$ cat config.mk
export PLATFORM = ihp-sg13g2
export DESIGN_NAME = frame_decoder
export DESIGN_NICKNAME = d
export VERILOG_FILES = /design/src/rtl/uart_frame_pkg.sv /design/src/rtl/gap_timer.sv /design/src/rtl/frame_decoder.sv
export SDC_FILE = /design/constraint.sdc
export NUM_CORES = 1
export LEC_CHECK = 0
export BUFFER_PORTS_ARGS = -buffer_cell sg13g2_buf_2
export CELL_PAD_IN_SITES_DETAIL_PLACEMENT = 1
export CELL_PAD_IN_SITES_GLOBAL_PLACEMENT = 2
export CORE_MARGIN = 22
export CORE_UTILIZATION = 40
export CTS_BUF_LIST = sg13g2_buf_8
export DETAILED_ROUTE_END_ITERATION = 16
export PLACE_DENSITY = 0.88
export SETUP_SLACK_MARGIN = 0.02
export SYNTH_ARGS = -nofsm -noshare
export SYNTH_HDL_FRONTEND = slang
export SYNTH_SLANG_ARGS = --single-unit
export TNS_END_PERCENT = 20
$ cat constraint.sdc
create_clock -name clk -period 1.5 [get_ports clk]
set_input_delay 0.3 -clock clk [delete_from_list [all_inputs] [get_ports clk]]
set_output_delay 0.3 -clock clk [all_outputs]
set_load 0.005 [all_outputs]
$ cat src/rtl/uart_frame_pkg.sv
// Shared definitions for the UART frame link, used by both the decoder and the sender.
//   state_e          : decoder FSM states
//   Err*             : err_code values reported by the decoder
//   Default*         : default terminator byte and PWM clamp/reset constants
//   clamp_width()    : unsigned 24-bit clamp used to turn a payload into a PWM width
package uart_frame_pkg;

  typedef enum logic [1:0] {
    StIdle     = 2'd0,
    StCollect  = 2'd1,
    StWaitTerm = 2'd2,
    StDiscard  = 2'd3
  } state_e;

  localparam logic [1:0] ErrNone    = 2'b00;
  localparam logic [1:0] ErrBadTerm = 2'b01;
  localparam logic [1:0] ErrTimeout = 2'b10;
  localparam logic [1:0] ErrBreak   = 2'b11;

  localparam logic [7:0]  DefaultTerminator = 8'h0A;
  localparam logic [23:0] DefaultPwmMin     = 24'd27_000;
  localparam logic [23:0] DefaultPwmMax     = 24'd67_500;
  localparam logic [23:0] DefaultPwmDefault = 24'd54_054;

  function automatic logic [23:0] clamp_width(input logic [23:0] value,
                                              input logic [23:0] lo,
                                              input logic [23:0] hi);
    if (value < lo) return lo;
    if (value > hi) return hi;
    return value;
  endfunction

endpackage

$ cat src/rtl/gap_timer.sv
// Inter-byte gap timer.
//   clk, resetn : clock and asynchronous active-low reset
//   clr         : clear the count (takes priority over en)
//   en          : count one per cycle while set
//   expired     : count has reached CYCLES; the count saturates there
module gap_timer #(
  parameter int unsigned CYCLES = 2_700_000
) (
  input  logic clk,
  input  logic resetn,
  input  logic clr,
  input  logic en,
  output logic expired
);

  localparam int unsigned W = $clog2(CYCLES + 1);

  logic [W-1:0] count_q, count_d;

  assign expired = (count_q == W'(CYCLES));

  always_comb begin
    count_d = count_q;
    if (clr) begin
      count_d = '0;
    end else if (en && !expired) begin
      count_d = count_q + W'(1);
    end
  end

  always_ff @(posedge clk or negedge resetn) begin
    if (!resetn) begin
      count_q <= '0;
    end else begin
      count_q <= count_d;
    end
  end

endmodule

$ cat src/rtl/frame_decoder.sv
// Decodes byte frames (PAYLOAD_BYTES payload bytes, MSB first, then TERMINATOR) from a UART
// receiver into a raw payload, a clamped PWM width and an accepted-frame counter.
//   clk, resetn           : clock and asynchronous active-low reset
//   rx_valid/rx_data      : received byte strobe and data
//   rx_break              : line break from the receiver
//   frame_data            : payload of the last accepted frame
//   frame_valid           : one-cycle pulse on acceptance
//   frame_error           : one-cycle pulse on rejection
//   err_code              : cause of the last rejection, held
//   pwm_width             : clamped payload, held between frames
//   frame_count           : accepted frames, wrapping
module frame_decoder
  import uart_frame_pkg::*;
#(
  parameter int unsigned PAYLOAD_BYTES  = 3,
  parameter logic [7:0]  TERMINATOR     = DefaultTerminator,
  parameter int unsigned TIMEOUT_CYCLES = 2_700_000,
  parameter logic [23:0] PWM_MIN        = DefaultPwmMin,
  parameter logic [23:0] PWM_MAX        = DefaultPwmMax,
  parameter logic [23:0] PWM_DEFAULT    = DefaultPwmDefault
) (
  input  logic        clk,
  input  logic        resetn,
  input  logic        rx_valid,
  input  logic [7:0]  rx_data,
  input  logic        rx_break,
  output logic [23:0] frame_data,
  output logic        frame_valid,
  output logic        frame_error,
  output logic [1:0]  err_code,
  output logic [23:0] pwm_width,
  output logic [7:0]  frame_count
);

  localparam int unsigned CntW = (PAYLOAD_BYTES > 1) ? $clog2(PAYLOAD_BYTES) : 1;

  state_e            state_q, state_d;
  logic [23:0]       payload_q, payload_d;
  logic [CntW-1:0]   cnt_q, cnt_d;
  logic              accept, reject;
  logic [1:0]        err_sel;
  logic              timer_en, timer_clr, timer_expired;

  logic [23:0] frame_data_q, frame_data_d;
  logic        frame_valid_q, frame_valid_d;
  logic        frame_error_q, frame_error_d;
  logic [1:0]  err_code_q, err_code_d;
  logic [23:0] pwm_width_q, pwm_width_d;
  logic [7:0]  frame_count_q, frame_count_d;

  // The timer only runs mid-frame; holding it clear elsewhere means a stale count can never
  // leak into the next frame.
  assign timer_en  = (state_q == StCollect) || (state_q == StWaitTerm);
  assign timer_clr = rx_valid || !timer_en;

  gap_timer #(
    .CYCLES (TIMEOUT_CYCLES)
  ) u_gap_timer (
    .clk     (clk),
    .resetn  (resetn),
    .clr     (timer_clr),
    .en      (timer_en),
    .expired (timer_expired)
  );

  // State register.
  always_ff @(posedge clk or negedge resetn) begin
    if (!resetn) begin
      state_q   <= StIdle;
      payload_q <= '0;
      cnt_q     <= '0;
    end else begin
      state_q   <= state_d;
      payload_q <= payload_d;
      cnt_q     <= cnt_d;
    end
  end

  // Next state. Priority: break, then byte, then timeout (a byte on the expiry cycle wins).
  always_comb begin
    state_d   = state_q;
    payload_d = payload_q;
    cnt_d     = cnt_q;
    accept    = 1'b0;
    reject    = 1'b0;
    err_sel   = ErrNone;
    if (rx_break) begin
      state_d = StDiscard;
      if (timer_en) begin
        reject  = 1'b1;
        err_sel = ErrBreak;
      end
    end else if (rx_valid) begin
      unique case (state_q)
        StIdle: begin
          payload_d = {16'h0000, rx_data};
          cnt_d     = CntW'(1);
          state_d   = (PAYLOAD_BYTES == 1) ? StWaitTerm : StCollect;
        end
        StCollect: begin
          payload_d = {payload_q[15:0], rx_data};
          cnt_d     = cnt_q + CntW'(1);
          if (cnt_q == CntW'(PAYLOAD_BYTES - 1)) state_d = StWaitTerm;
        end
        StWaitTerm: begin
          if (rx_data == TERMINATOR) begin
            accept  = 1'b1;
            state_d = StIdle;
          end else begin
            reject  = 1'b1;
            err_sel = ErrBadTerm;
            state_d = StDiscard;
          end
        end
        StDiscard: begin
          if (rx_data == TERMINATOR) state_d = StIdle;
        end
        default: state_d = StIdle;
      endcase
    end else if (timer_en && timer_expired) begin
      reject  = 1'b1;
      err_sel = ErrTimeout;
      state_d = StIdle;
    end
  end

  // Registered outputs, updated one cycle after the deciding input.
  always_comb begin
    frame_data_d  = frame_data_q;
    pwm_width_d   = pwm_width_q;
    frame_count_d = frame_count_q;
    err_code_d    = err_code_q;
    frame_valid_d = accept;
    frame_error_d = reject;
    if (accept) begin
      frame_data_d  = payload_q;
      pwm_width_d   = clamp_width(payload_q, PWM_MIN, PWM_MAX);
      frame_count_d = frame_count_q + 8'd1;
    end
    if (reject) err_code_d = err_sel;
  end

  always_ff @(posedge clk or negedge resetn) begin
    if (!resetn) begin
      frame_data_q  <= '0;
      frame_valid_q <= 1'b0;
      frame_error_q <= 1'b0;
      err_code_q    <= ErrNone;
      pwm_width_q   <= PWM_DEFAULT;
      frame_count_q <= '0;
    end else begin
      frame_data_q  <= frame_data_d;
      frame_valid_q <= frame_valid_d;
      frame_error_q <= frame_error_d;
      err_code_q    <= err_code_d;
      pwm_width_q   <= pwm_width_d;
      frame_count_q <= frame_count_d;
    end
  end

  assign frame_data  = frame_data_q;
  assign frame_valid = frame_valid_q;
  assign frame_error = frame_error_q;
  assign err_code    = err_code_q;
  assign pwm_width   = pwm_width_q;
  assign frame_count = frame_count_q;

endmodule

### Word-level counts from Yosys, hierarchy flattened

Index checks and enable logic that the tools add are counted.

| storage, ports and cells | value |
|---|---|
| bits in registers | 110 |
| logic and storage cells | 72 |

| cells by class | value |
|---|---|
| add/subtract/negate cells | 3 |
| magnitude comparators | 2 |
| eq/ne operators | 8 |
| multiplexer cells | 36 |
| bitwise operators | 1 |
| reductions and logical operators | 12 |

Operator list:

| operator | count |
|---|---|
| $mux 24 | 4 |
| $pmux 24 s2 | 1 |
| $mux 22 | 2 |
| $gt 24x17->1 const B | 1 |
| $lt 24x15->1 const B | 1 |
| $add 22x1->22 const B | 1 |
| $eq 22x22->1 const B | 1 |
| $mux 2 | 10 |
| $mux 1 | 17 |
| $add 8x1->8 const B | 1 |
| $eq 8x4->1 const B | 1 |
| $pmux 2 s4 | 1 |
| $eq 2x2->1 const B | 3 |
| $reduce_and 3->1 | 2 |
| $ne 4x3->1 const B | 1 |
| $ne 4x4->1 const B | 1 |
| $pmux 2 s2 | 1 |
| $reduce_bool 2->1 | 2 |
| $reduce_bool 3->1 | 1 |
| $add 2x1->2 const B | 1 |
| $eq 2x1->1 const B | 1 |
| $logic_and 1x1->1 | 2 |
| $logic_not 1->1 | 2 |
| $logic_not 2->1 | 1 |
| other kinds (2) | 3 |

### Logic depth before layout (Yosys ltp)

Gate-level depths: netlist of run 1.

| depth | value |
|---|---|
| depth in word-level cells | 10 |
| depth in mapped cells | 8 |

### Modules after synthesis

From an unflattened synthesis of run 1, not the netlist that was laid out.

| second synthesis, totals | value |
|---|---|
| cell total of the unflattened synthesis | 439 |
| area total of the unflattened synthesis | 8578.2 um^2 |

Modules (own cells, without submodules):

| module | instances | cells each | area an instance (um^2) |
|---|---|---|---|
| frame_decoder | 1 | 323 | 6555.1 |
| gap_timer | 1 | 116 | 2023.1 |

### Worst setup path after synthesis of run 1

OpenSTA, ideal clock, no wires.

| timing path | value |
|---|---|
| path kind | input to register |
| from | in rx_data[6] |
| to | reg frame_count_q[2], in the netlist frame_count[2] |
| setup time | 0.123 ns |
| arrival | 1.226 ns |
| setup slack | 0.151 ns |
| stages | 8 |
| path buffers | 2 |
| cells stage by stage | nor4_2 > nand4_1 > or2_1 > buf_8 > inv_16 > buf_16 > nand3_1 > xnor2_1 |

| on the way | value |
|---|---|
| cells in the longest elaborated chain, start to end | 5 |

RTL lines:

| item | line | text |
|---|---|---|
| from (decl) | frame_decoder.sv:25 | `input logic [7:0] rx_data,` |
| $eq 8x4->1 | frame_decoder.sv:106 | `if (rx_data == TERMINATOR) begin` |
| $mux 1 | frame_decoder.sv:106 |  |
| $mux 1 | frame_decoder.sv:94 | `unique case (state_q)` |
| $mux 1 | frame_decoder.sv:93 | `end else if (rx_valid) begin` |
| $mux 1 | frame_decoder.sv:87 | `if (rx_break) begin` |
| to (signal assigned) | frame_decoder.sv:157 | `frame_count_q <= frame_count_d;` |
| to (decl) | frame_decoder.sv:49 | `logic [7:0] frame_count_q, frame_count_d;` |

Every way passes these cells.
A chain may end at the register's enable or synchronous reset.

### Final worst setup path of run 1

| timing path | value |
|---|---|
| from | reg state_q[0] |
| to | reg state_q[1] |

| on the way | value |
|---|---|
| cells in the longest elaborated chain, start to end | 5 |
| elaborated cells on any way between the ends | 13 |
| classes of those cells | eq/ne (5); mux (3); reduce/logical (5) |

RTL lines:

| item | line | text |
|---|---|---|
| from (decl) | frame_decoder.sv:37 | `state_e state_q, state_d;` |
| from (signal assigned) | frame_decoder.sv:69 | `state_q <= StIdle;` |
| from (signal assigned) | frame_decoder.sv:73 | `state_q <= state_d;` |
| parallel branches: the longest is 5 deep, another holds $pmux 2 s4 | n/a |  |

Several ways; the timed one is not identified.

==> summary.md, run 1 <==
| Metric | Value |
|---|---|
| Final Skew | 0.004539 ns |
| Fmax | 744.1 MHz |
| HP Class | in -> reg |
| Fin crit period | 1.344 ns |
| CP Capture Type | flop |
| Drt pass-1 iters | 5 |
| Comb pwr share | 11.2% |
| Htree depth | 4 |
| Synth area leader | dfrbpq_1 |
| N_taps | 0 |
| Clock buffer depth | 2 |
| WL final | 16.74 mm |
| Most frequent cells in the layout | 103 x dfrbpq_1, 69 x buf_2, 55 x inv_1 |
| Yosys top cell area share | 59.20% |
| Worst Path Arrival | 1.45 ns |
| Routed Antenna Nets | 0 |
| Post-DP HPWL | 13.08 mm |
| Port Buffers | 64 |
| Cell Area, Placed | 9328 um2 |
| Global-route wire length before repair | 25.95 mm |
| Core ar. | 20890 um2 |
| Remaining Overflow, GRT | 0 |
| Max-Slew Margin vs Limit | 86.94% |
| Layout area overhead | 14.79% |
| Max_cap viols | 0 |
| Switching power as a share of total power | 20.37% |
| VDD IR-drop max | 0.009630 V |
| Post-CTS setup buffers | 0 |
| Drt initial violations | 144 |
| Synth Register Bits | 103 |
| Final Setup Violations | 0 |
| Die H | 190.0 um |
| CTS tree | done |
| Horiz. Die Dim | 190.0 um |
| Worst-Skew Late Latency | 0.23 ns |
| Boundary pin count | 72 |
| PD cells | 653.2 nW/um2 |
| Nets | 568 |
| Post-synth cell types | 32 |
| Slew @ Worst Pin | 0.3276 ns |
| Syn. warnings | 1 |
| Effective utilization at floorplan | 40.80% |
| Final period utilization | 89.59% |
| Die Footprint | 36090 um2 |
| Pin count of the biggest net entering global routing | 17 |
| Synth top area cells | dfrbpq_1 59%, mux2_1 6.4%, nor2_1 3.1% |
| Number of remaining DRC errors | 0 |
| Total CTS buffers | 17 |
| Final max-slew violation count | 0 |
| Vias in the first global route | 3715 |
| Unrepaired setup endpoints after global routing | false |
| Syn Area/Cell | 19.46 um2 |
| Clk sinks | 103 |
| Run status | complete, but fails checks |
| Clk pin slew, worst setup/hold paths | 0.03 ns |
| RePlAce Congestion | 0.5230 |
| Drt wl/cell | 29.74 um |
| Mapped Area | 8524 um2 |
| Final hold violation count | 0 |
| Main synth FF type | dfrbpq_1 |
| N_diodes | 0 |
| Sequential cell area fraction in the yosys report | 59.20% |
| Failing checks | max-fanout violations |
| Sequential power share | 65.4% |
| CP Max Fanout | 6 |
| DR vias | 3444 |
| Switching pwr | 1302 uW |
| Most common cell after layout, fill and taps aside | dfrbpq_1 |
| Final Cell Area | 9785 um2 |
| Synth Instances | 438 |
| Static Leakage | 0.6996 uW |
| Worst Setup Path Type | reg -> reg |
| Via density | 6.117 |
| Root Buffer | buf_8 |
| Clock power share | 23.5% |
| Setup crit start kind | flop |
| Share of layout cells above drive strength 1 | 17.41% |
| Final setup TNS | 0 ns |
| Hold_buf cts | 0 |
| Pins over their fanout limit | 1 |
| Site Rows | 38 |
| Critical Path RT | 1.61 ns |
| Initial antenna violation count | 0 |
| Pint | 5089 uW |
| Total track usage | 6.280% |
-- worst max-delay path, cell delays in order (launching register included) --
cell and delay, ns:
dfrbpq_1 0.25, xor2_1 0.22, and4_1 0.20, nand4_1 0.18, a22oi_1 0.18, mux2_1 0.19
-- Yosys cell counts (2+ instances only) --
master,count
dfrbpq_1,103
inv_1,46
nor2_1,36
mux2_1,30
nand2_1,24
a22oi_1,23
o21ai_1,23
buf_1,17
xnor2_1,16
xor2_1,14
nand3_1,13
and2_1,11
nand4_1,11
nand2b_1,8
nor4_1,8
and4_1,7
nor2b_1,7
a21oi_1,6
and3_1,6
nor3_1,6
a221oi_1,3
buf_2,3
buf_8,3
a21o_1,2
buf_4,2
nor4_2,2
or2_1,2
or3_1,2
-- worst paths after layout --
check                                                          end  slack [ns]  depth (start not counted)                       start
min in group asynchronous       u_gap_timer.count_q[2]$_DFFE_PN0P_        0.32                          1                      resetn
worst min-delay path                      payload_q[0]$_DFFE_PN0P_        0.28                          2                  rx_data[0]
worst max register to register              state_q[1]$_DFFE_PN0P_        0.16                          5      state_q[0]$_DFFE_PN0P_
worst max-delay path                        state_q[1]$_DFFE_PN0P_        0.16                          5      state_q[0]$_DFFE_PN0P_
max in group asynchronous                payload_q[19]$_DFFE_PN0P_        0.78                          3                      resetn
worst min register to register          frame_data[16]$_DFFE_PN0P_        0.29                          2  frame_data[16]$_DFFE_PN0P_
-- per-layer routing --
metal / vias to the layer above / global-route usage, % / wire, um
Metal5: - / 0 / 0
Metal4: 0 / 0.02491 / 189
Metal3: 38 / 9.575 / 7133
Metal2: 1602 / 16.30 / 9420
Metal1: 1804 / - / -
-- power groups by stage --
stage	Combinational [uW]	Clock, uW	Sequential [uW]
final	714	1500	4180
after floorplan	437	0	4150
after global routing	803	1620	4200
after CTS	708	1530	4180
after detailed placement	702	0	4210
after global placement	680	0	4200
-- per-stage QoR --
step / power [uW] / util (%) / hold WS [ns] / instances / worst slack [ns]
after floorplan: 4591 / - / 0.2624 / 444 / 0.1513
after CTS: 6414 / 46.80 / 0.2579 / 563 / 0.07739
final: 6391 / 46.84 / 0.2756 / 563 / 0.1562
after global placement: 4880 / 44.65 / 0.2731 / 537 / 0.04487
after detailed placement: 4914 / 44.65 / 0.2769 / 537 / -0.06237
after global routing: 6625 / 46.84 / 0.2606 / 563 / 0.03755
-- cell families (layout without fill, tap and decap cells) --
family                 after synthesis  after routing  share of synthesized area, %
XOR/XNOR                            30             30                         5.109
AND/OR/NAND/NOR                    144            144                         15.58
AO/OA/AOI/OAI                       57             57                         6.823
other                                1              7                       0.08515
buffers and inverters               73            192                         6.812
flip-flops                         103            103                         59.20
multiplexers                        30             30                         6.386
-- registers in the layout, indices dropped and copies added (netlist names) --
register,count
cnt_q,2
err_code,2
frame_count,8
frame_data,24
frame_error,1
frame_valid,1
payload_q,24
pwm_width,17
state_q,2
u_gap_timer.count_q,22
-- cell type report --
cell class | count | area, um2
clock buffers | 17 | 401.0
flip-flops and latches | 103 | 5046
fillers | 1387 | 11110
inverters | 47 | 284.9
clock inverters | 9 | 48.99
tie cells | 7 | 50.80
multi-input cells | 261 | 2898
repair buffers | 119 | 1056
-- repair_timing --
action	in CTS	in global routing
hold endpoints to repair	0	0
endpoints found under the setup margin	0	8
gates resized for setup	0	1
Power figures use the tool's default switching activity.
==> run 2: changes to the inputs <==
ABC_AREA = 1   (was default)
CORE_UTILIZATION = 38   (was 40)
==> run 2 against run 1 <==
Net effect:
- count of clock-buffer cells in the layout unchanged
- die area grew 1.1%
- via count up 6.3%
- total power is 1.9% lower
- the flow still finishes with violations (max-fanout violations)
==> summary.md, run 2 <==
| Metric | Value |
|---|---|
| Root Buffer | buf_8 |
| Mapped Area | 8210 um2 |
| Port Buffers | 64 |
| Final Skew | 0.004360 ns |
| Final Setup Violations | 0 |
| Switching pwr | 1200 uW |
| Remaining Overflow, GRT | 0 |
| Most common cell after layout, fill and taps aside | dfrbpq_1 |
| Site Rows | 38 |
| Die H | 191.0 um |
| Effective utilization at floorplan | 38.91% |
| Share of layout cells above drive strength 1 | 17.24% |
| Via density | 5.685 |
| WL final | 16.71 mm |
| Pins over their fanout limit | 1 |
| Setup crit start kind | flop |
| Post-DP HPWL | 13.40 mm |
| Count leader, synth | dfrbpq_1 |
| N_taps | 0 |
| Fin crit period | 1.418 ns |
| Final max-slew violation count | 0 |
| CTS tree | done |
| Post-synth cell types | 27 |
| Clk pin slew, worst setup/hold paths | 0.03 ns |
| Post-synth top cells | 103 x dfrbpq_1, 77 x inv_1, 69 x nand2_1, 58 x o21ai_1, 56 x nor2_1 |
| Fmax | 705.3 MHz |
| Drt initial violations | 107 |
| Number of remaining DRC errors | 0 |
| Global-route wire length before repair | 26.71 mm |
| PD cells | 643.5 nW/um2 |
| Most frequent cells in the layout | 101 x dfrbpq_1, 85 x inv_1, 72 x buf_2 |
| Drt pass-1 iters | 4 |
| Critical Path RT | 1.61 ns |
| Total track usage | 6.341% |
| Clock power share | 24.3% |
| Nets | 649 |
| Core ar. | 21100 um2 |
| Sequential power share | 66.2% |
| Horiz. Die Dim | 191.0 um |
| Main synth FF type | dfrbpq_1 |
| Layout Utilization | 46.19% |
| Drt wl/cell | 25.95 um |
| Initial antenna violation count | 0 |
| Final hold violation count | 0 |
| Failing checks | max-fanout violations |
| RePlAce Congestion | 0.4974 |
| Max_cap viols | 0 |
| CP Max Fanout | 3 |
| Worst Setup Path Type | reg -> reg |
| Syn Area/Cell | 16.62 um2 |
| N_diodes | 0 |
| Clock buffer depth | 2 |
| Pin count of the biggest net entering global routing | 17 |
| Max-Slew Margin vs Limit | 90.47% |
| Final period utilization | 94.52% |
| Synth top area cells | dfrbpq_1 61%, o21ai_1 6.4%, nand2_1 6.1% |
| Vias in the first global route | 3999 |
| Static Leakage | 0.6918 uW |
| Layout area overhead | 18.70% |
| Syn. warnings | 1 |
| Switching power as a share of total power | 19.14% |
| Worst Path Arrival | 1.53 ns |
| Htree depth | 4 |
| Unrepaired setup endpoints after global routing | true |
| Synth area leader | dfrbpq_1 |
| Sequential cell area fraction in the yosys report | 61.46% |
| Boundary pin count | 72 |
| Pint | 5070 uW |
| Run status | complete, but fails checks |
| Routed Antenna Nets | 0 |
| Power Total | 6271 uW |
| Worst-Skew Late Latency | 0.23 ns |
| DR vias | 3661 |
| Die Footprint | 36480 um2 |
| Yosys top cell area share | 61.46% |
| Synth Register Bits | 103 |
| CP Capture Type | flop |
| Comb pwr share | 9.4% |
| Slew @ Worst Pin | 0.2389 ns |
| Synth Instances | 494 |
| VDD IR-drop max | 0.009848 V |
| HP Class | in -> reg |
| Clk sinks | 103 |
| Total CTS buffers | 17 |
-- run 2: changes by cell type after synthesis, moves of 6 or more --
cell and delta:
a22oi_1 -20, xor2_1 -11, nor2_1 +20, xnor2_1 -13, inv_1 +31, mux2_1 -28
o21ai_1 +35, and4_1 -7, a21oi_1 +10, nor3_1 +20, and2_1 -10, and3_1 -6
nand2b_1 -8, nand2_1 +45
-- run 2: worst paths after layout --
path                       slack, ns  cells past startpoint                               start                                  end
max in group asynchronous       0.76                      3                              resetn   u_gap_timer.count_q[0]$_DFFE_PN0P_
hold / removal                  0.25                      3                          rx_data[1]             payload_q[1]$_DFFE_PN0P_
min in group asynchronous       0.41                      2                              resetn           frame_count[6]$_DFFE_PN0P_
setup / recovery                0.08                     12  u_gap_timer.count_q[1]$_DFFE_PN0P_  u_gap_timer.count_q[20]$_DFFE_PN0P_
setup reg to reg                0.08                     12  u_gap_timer.count_q[1]$_DFFE_PN0P_  u_gap_timer.count_q[20]$_DFFE_PN0P_
hold reg to reg                 0.28                      1          frame_count[7]$_DFFE_PN0P_           frame_count[7]$_DFFE_PN0P_
-- run 2: layer usage --
metal / wire length [um] / GRT usage, % / part of all wire, %
Metal5: 0 / 0 / 0
Metal4: 173 / 0 / 1.0
Metal3: 7238 / 9.911 / 43
Metal2: 9299 / 16.17 / 56
-- run 2: logic make-up after synthesis --
family | after synthesis | synth area share, %
AOI/OAI and AO/OA | 79 | 8.883
xor gates and xnor gates | 6 | 1.061
buffers and inverters | 98 | 6.984
DFF | 103 | 61.46
muxes | 2 | 0.4420
other | 1 | 0.08840
and+or+nand+nor | 205 | 21.08
-- run 2: layout make-up --
class                   instances  area, um2
fillers                      1485      11350
clock buffers                  17      401.0
flip-flops and latches        103       5049
tie cells                       7      50.80
multi-input cells             292       2620
inverters                      77      420.9
clock inverters                 9      48.99
repair buffers                139       1154
-- run 2: metrics by stage --
step           hold WS, ns  TNS [ns]  instance area, um2  instances  setup slack (ns)
2_1_floorplan       0.2611         0                8254        500           0.02882
3_3_place_gp        0.2699    -2.361                9203        611           -0.1028
3_5_place_dp        0.2805    -4.534                9203        611           -0.1820
4_1_cts             0.2402         0                9653        637           0.06631
5_1_grt             0.2583  -0.09702                9745        644          -0.05019
6_report            0.2534         0                9745        644           0.08219
-- run 2: what timing repair did --
action | CTS | global route
hold buffers | 0 | 0
setup buffers | 0 | 7
resized for setup | 0 | 9
endpoints found under the setup margin | 0 | 34
-- run 2: power by group through the flow --
stage	registers, uW	clock network (uW)	logic, uW
6_report	4150	1530	592
5_1_grt	4170	1660	678
4_1_cts	4150	1570	593
3_5_place_dp	4190	0	590
3_3_place_gp	4180	0	575
2_1_floorplan	4150	0	340
-- run 2: worst max-delay path: stages, from the launching register on --
cell	delay [ns]
dfrbpq_1	0.20
nand2_2	0.07
nor2b_2	0.06
nand4_1	0.14
nor3_2	0.13
nand4_1	0.11
buf_2	0.12
nor2_2	0.07
nand2_2	0.07
buf_1	0.08
nor4_2	0.13
nor2_1	0.06
nor2_1	0.05
==> run 3: changes to the inputs <==
CORE_ASPECT_RATIO = 0.6   (was default)
==> run 3 against run 2 <==
Net effect:
- the run still ends with max-fanout violations unresolved
- sequential share of layout area is 0.20 points lower
- sequential cell count is the same
- critical path type unchanged
- register-to-register slack got worse by 0.05 ns
- maximum frequency down 3.6%
- core utilization increased by 0.92 points
- sequential power hardly changed
- combinational power up 5.9%
- clock power is essentially flat
- wire length is 6.2% higher
==> summary.md, run 3 (same netlist as run 2, synthesis figures left out) <==
| Metric | Value |
|---|---|
| Effective utilization at floorplan | 39.50% |
| Pint | 5073 uW |
| PD cells | 646.0 nW/um2 |
| Clk sinks | 103 |
| R2R cell count | 12 |
| Max-Slew Margin vs Limit | 90.58% |
| Hold Worst Slack | 0.2462 ns |
| CP Capture Type | flop |
| Switching power as a share of total power | 19.77% |
| Layout area overhead | 19.25% |
| Wire length on Metal3 | 8.322 mm |
| Core ar. | 20780 um2 |
| Cell total after placement | 618 |
| Die Footprint | 36900 um2 |
| Drt pass-1 iters | 4 |
| Run status | complete, but fails checks |
| Setup crit start kind | flop |
| Final max-slew violation count | 0 |
| Failing checks | max-fanout violations |
| Share of layout cells above drive strength 1 | 17.72% |
| Metal2 wire length | 9.273 mm |
| Drt wl/cell | 27.35 um |
| Sequential power share | 65.9% |
| Max_cap viols | 0 |
| Final setup TNS | 0 ns |
| N_diodes | 0 |
| Switching pwr | 1250 uW |
| Horiz. Die Dim | 233.8 um |
| Via density | 5.730 |
| Htree depth | 4 |
| Min setup slack post-route | 0.02911 ns |
| Root Buffer | buf_8 |
| Drt initial violations | 142 |
| Nets | 654 |
| Port Buffers | 64 |
| Routed Antenna Nets | 0 |
| Static Leakage | 0.6746 uW |
| Worst Path Arrival | 1.58 ns |
| Fin crit period | 1.471 ns |
| Fill cell count | 1420 |
| Initial antenna violation count | 0 |
| N_taps | 0 |
| Number of remaining DRC errors | 0 |
| Clock buffer depth | 2 |
| Place WS | -0.1373 ns |
| Final hold violation count | 0 |
| Hold_buf cts | 0 |
| Critical Path RT | 1.61 ns |
| Global-route wire length before repair | 27.46 mm |
| Fmax | 679.9 MHz |
| Post-Layout Cell Count | 649 |
| Pin count of the biggest net entering global routing | 17 |
| Final period utilization | 98.06% |
| Worst-Skew Late Latency | 0.23 ns |
| Routed wl Metal4 | 154 um |
| Worst Setup Path Type | reg -> reg |
| Comb pwr share | 9.9% |
| HP Class | in -> reg |
| Most frequent cells in the layout | 99 x dfrbpq_1, 85 x inv_1, 72 x buf_2 |
| Total CTS buffers | 17 |
| Clock power share | 24.2% |
| WL final | 17.75 mm |
| CP Max Fanout | 3 |
| Power Total | 6324 uW |
| Total track usage | 6.474% |
| Boundary pin count | 72 |
| VDD IR-drop max | 0.01082 V |
| Clk pin slew, worst setup/hold paths | 0.03 ns |
| Remaining Overflow, GRT | 0 |
| CTS tree | done |
| Final Setup Violations | 0 |
| RePlAce Congestion | 0.5012 |
| Unrepaired setup endpoints after global routing | true |
| Post-DP HPWL | 14.08 mm |
| DR vias | 3719 |
| Slew @ Worst Pin | 0.2362 ns |
| Site Rows | 29 |
| Most common cell after layout, fill and taps aside | dfrbpq_1 |
| Hold Path Depth | 3 |
| Final Skew | 0.004875 ns |
| Die H | 157.9 um |
| Pins over their fanout limit | 1 |
| Vias in the first global route | 4132 |
-- run 3: changes by cell type in the layout (fill, tap and decap cells not counted), sizes merged --
cell  delta
buf      +5
-- run 3: cell type report --
type	count	area [um2]	area share, %
Multi-Input combinational cell	292	2609	26.65
Inverter	77	420.9	4.299
Clock inverter	9	48.99	0.5004
Tie cell	7	50.80	0.5189
Sequential cell	103	5053	51.61
Clock buffer	17	401.0	4.096
Timing Repair Buffer	144	1207	12.32
-- run 3: stage by stage --
stage          utilization (%)  cell area (um2)
6_report                 47.11             9791
5_1_grt                  47.11             9791
4_1_cts                  46.75             9716
3_5_place_dp             44.58             9266
3_3_place_gp             44.58             9266
2_1_floorplan                -             8254
-- run 3: worst paths after layout --
check / slack [ns] / end / start
min in group asynchronous: 0.32 / state_q[0]$_DFFE_PN0P_ / resetn
hold reg to reg: 0.28 / frame_count[7]$_DFFE_PN0P_ / frame_count[7]$_DFFE_PN0P_
setup / recovery: 0.03 / u_gap_timer.count_q[18]$_DFFE_PN0P_ / u_gap_timer.count_q[4]$_DFFE_PN0P_
hold / removal: 0.25 / payload_q[0]$_DFFE_PN0P_ / rx_data[0]
max in group asynchronous: 0.73 / payload_q[5]$_DFFE_PN0P_ / resetn
setup reg to reg: 0.03 / u_gap_timer.count_q[18]$_DFFE_PN0P_ / u_gap_timer.count_q[4]$_DFFE_PN0P_
-- run 3: what timing repair did --
action,4_1_cts,5_1_grt
setup endpoints to repair,0,42
setup buffers,0,5
resized for setup,0,14
-- run 3: power groups by stage --
stage	Clock (uW)	Sequential, uW	Combinational [uW]
finish	1530	4170	627
CTS	1550	4160	620
detailed placement	0	4200	612
floorplan	0	4150	340
global placement	0	4190	589
global route	1650	4180	704
-- run 3: routing by layer --
metal	up-vias	track usage [%]	part of all wire [%]
Metal5	-	0	0
Metal1	1967	-	-
Metal3	18	11.08	47
Metal4	0	0	0.87
Metal2	1734	15.34	52
-- run 3: worst max-delay path, stage by stage (launching register included) --
cell and delay (ns):
dfrbpq_2 0.20, nand2_1 0.07, nor2_2 0.06, nand4_1 0.17
nor3_2 0.14, nand4_1 0.12, buf_4 0.11, nor2_2 0.06
nand2_2 0.08, nor3_2 0.15, buf_1 0.11, buf_1 0.06
nor3_1 0.03
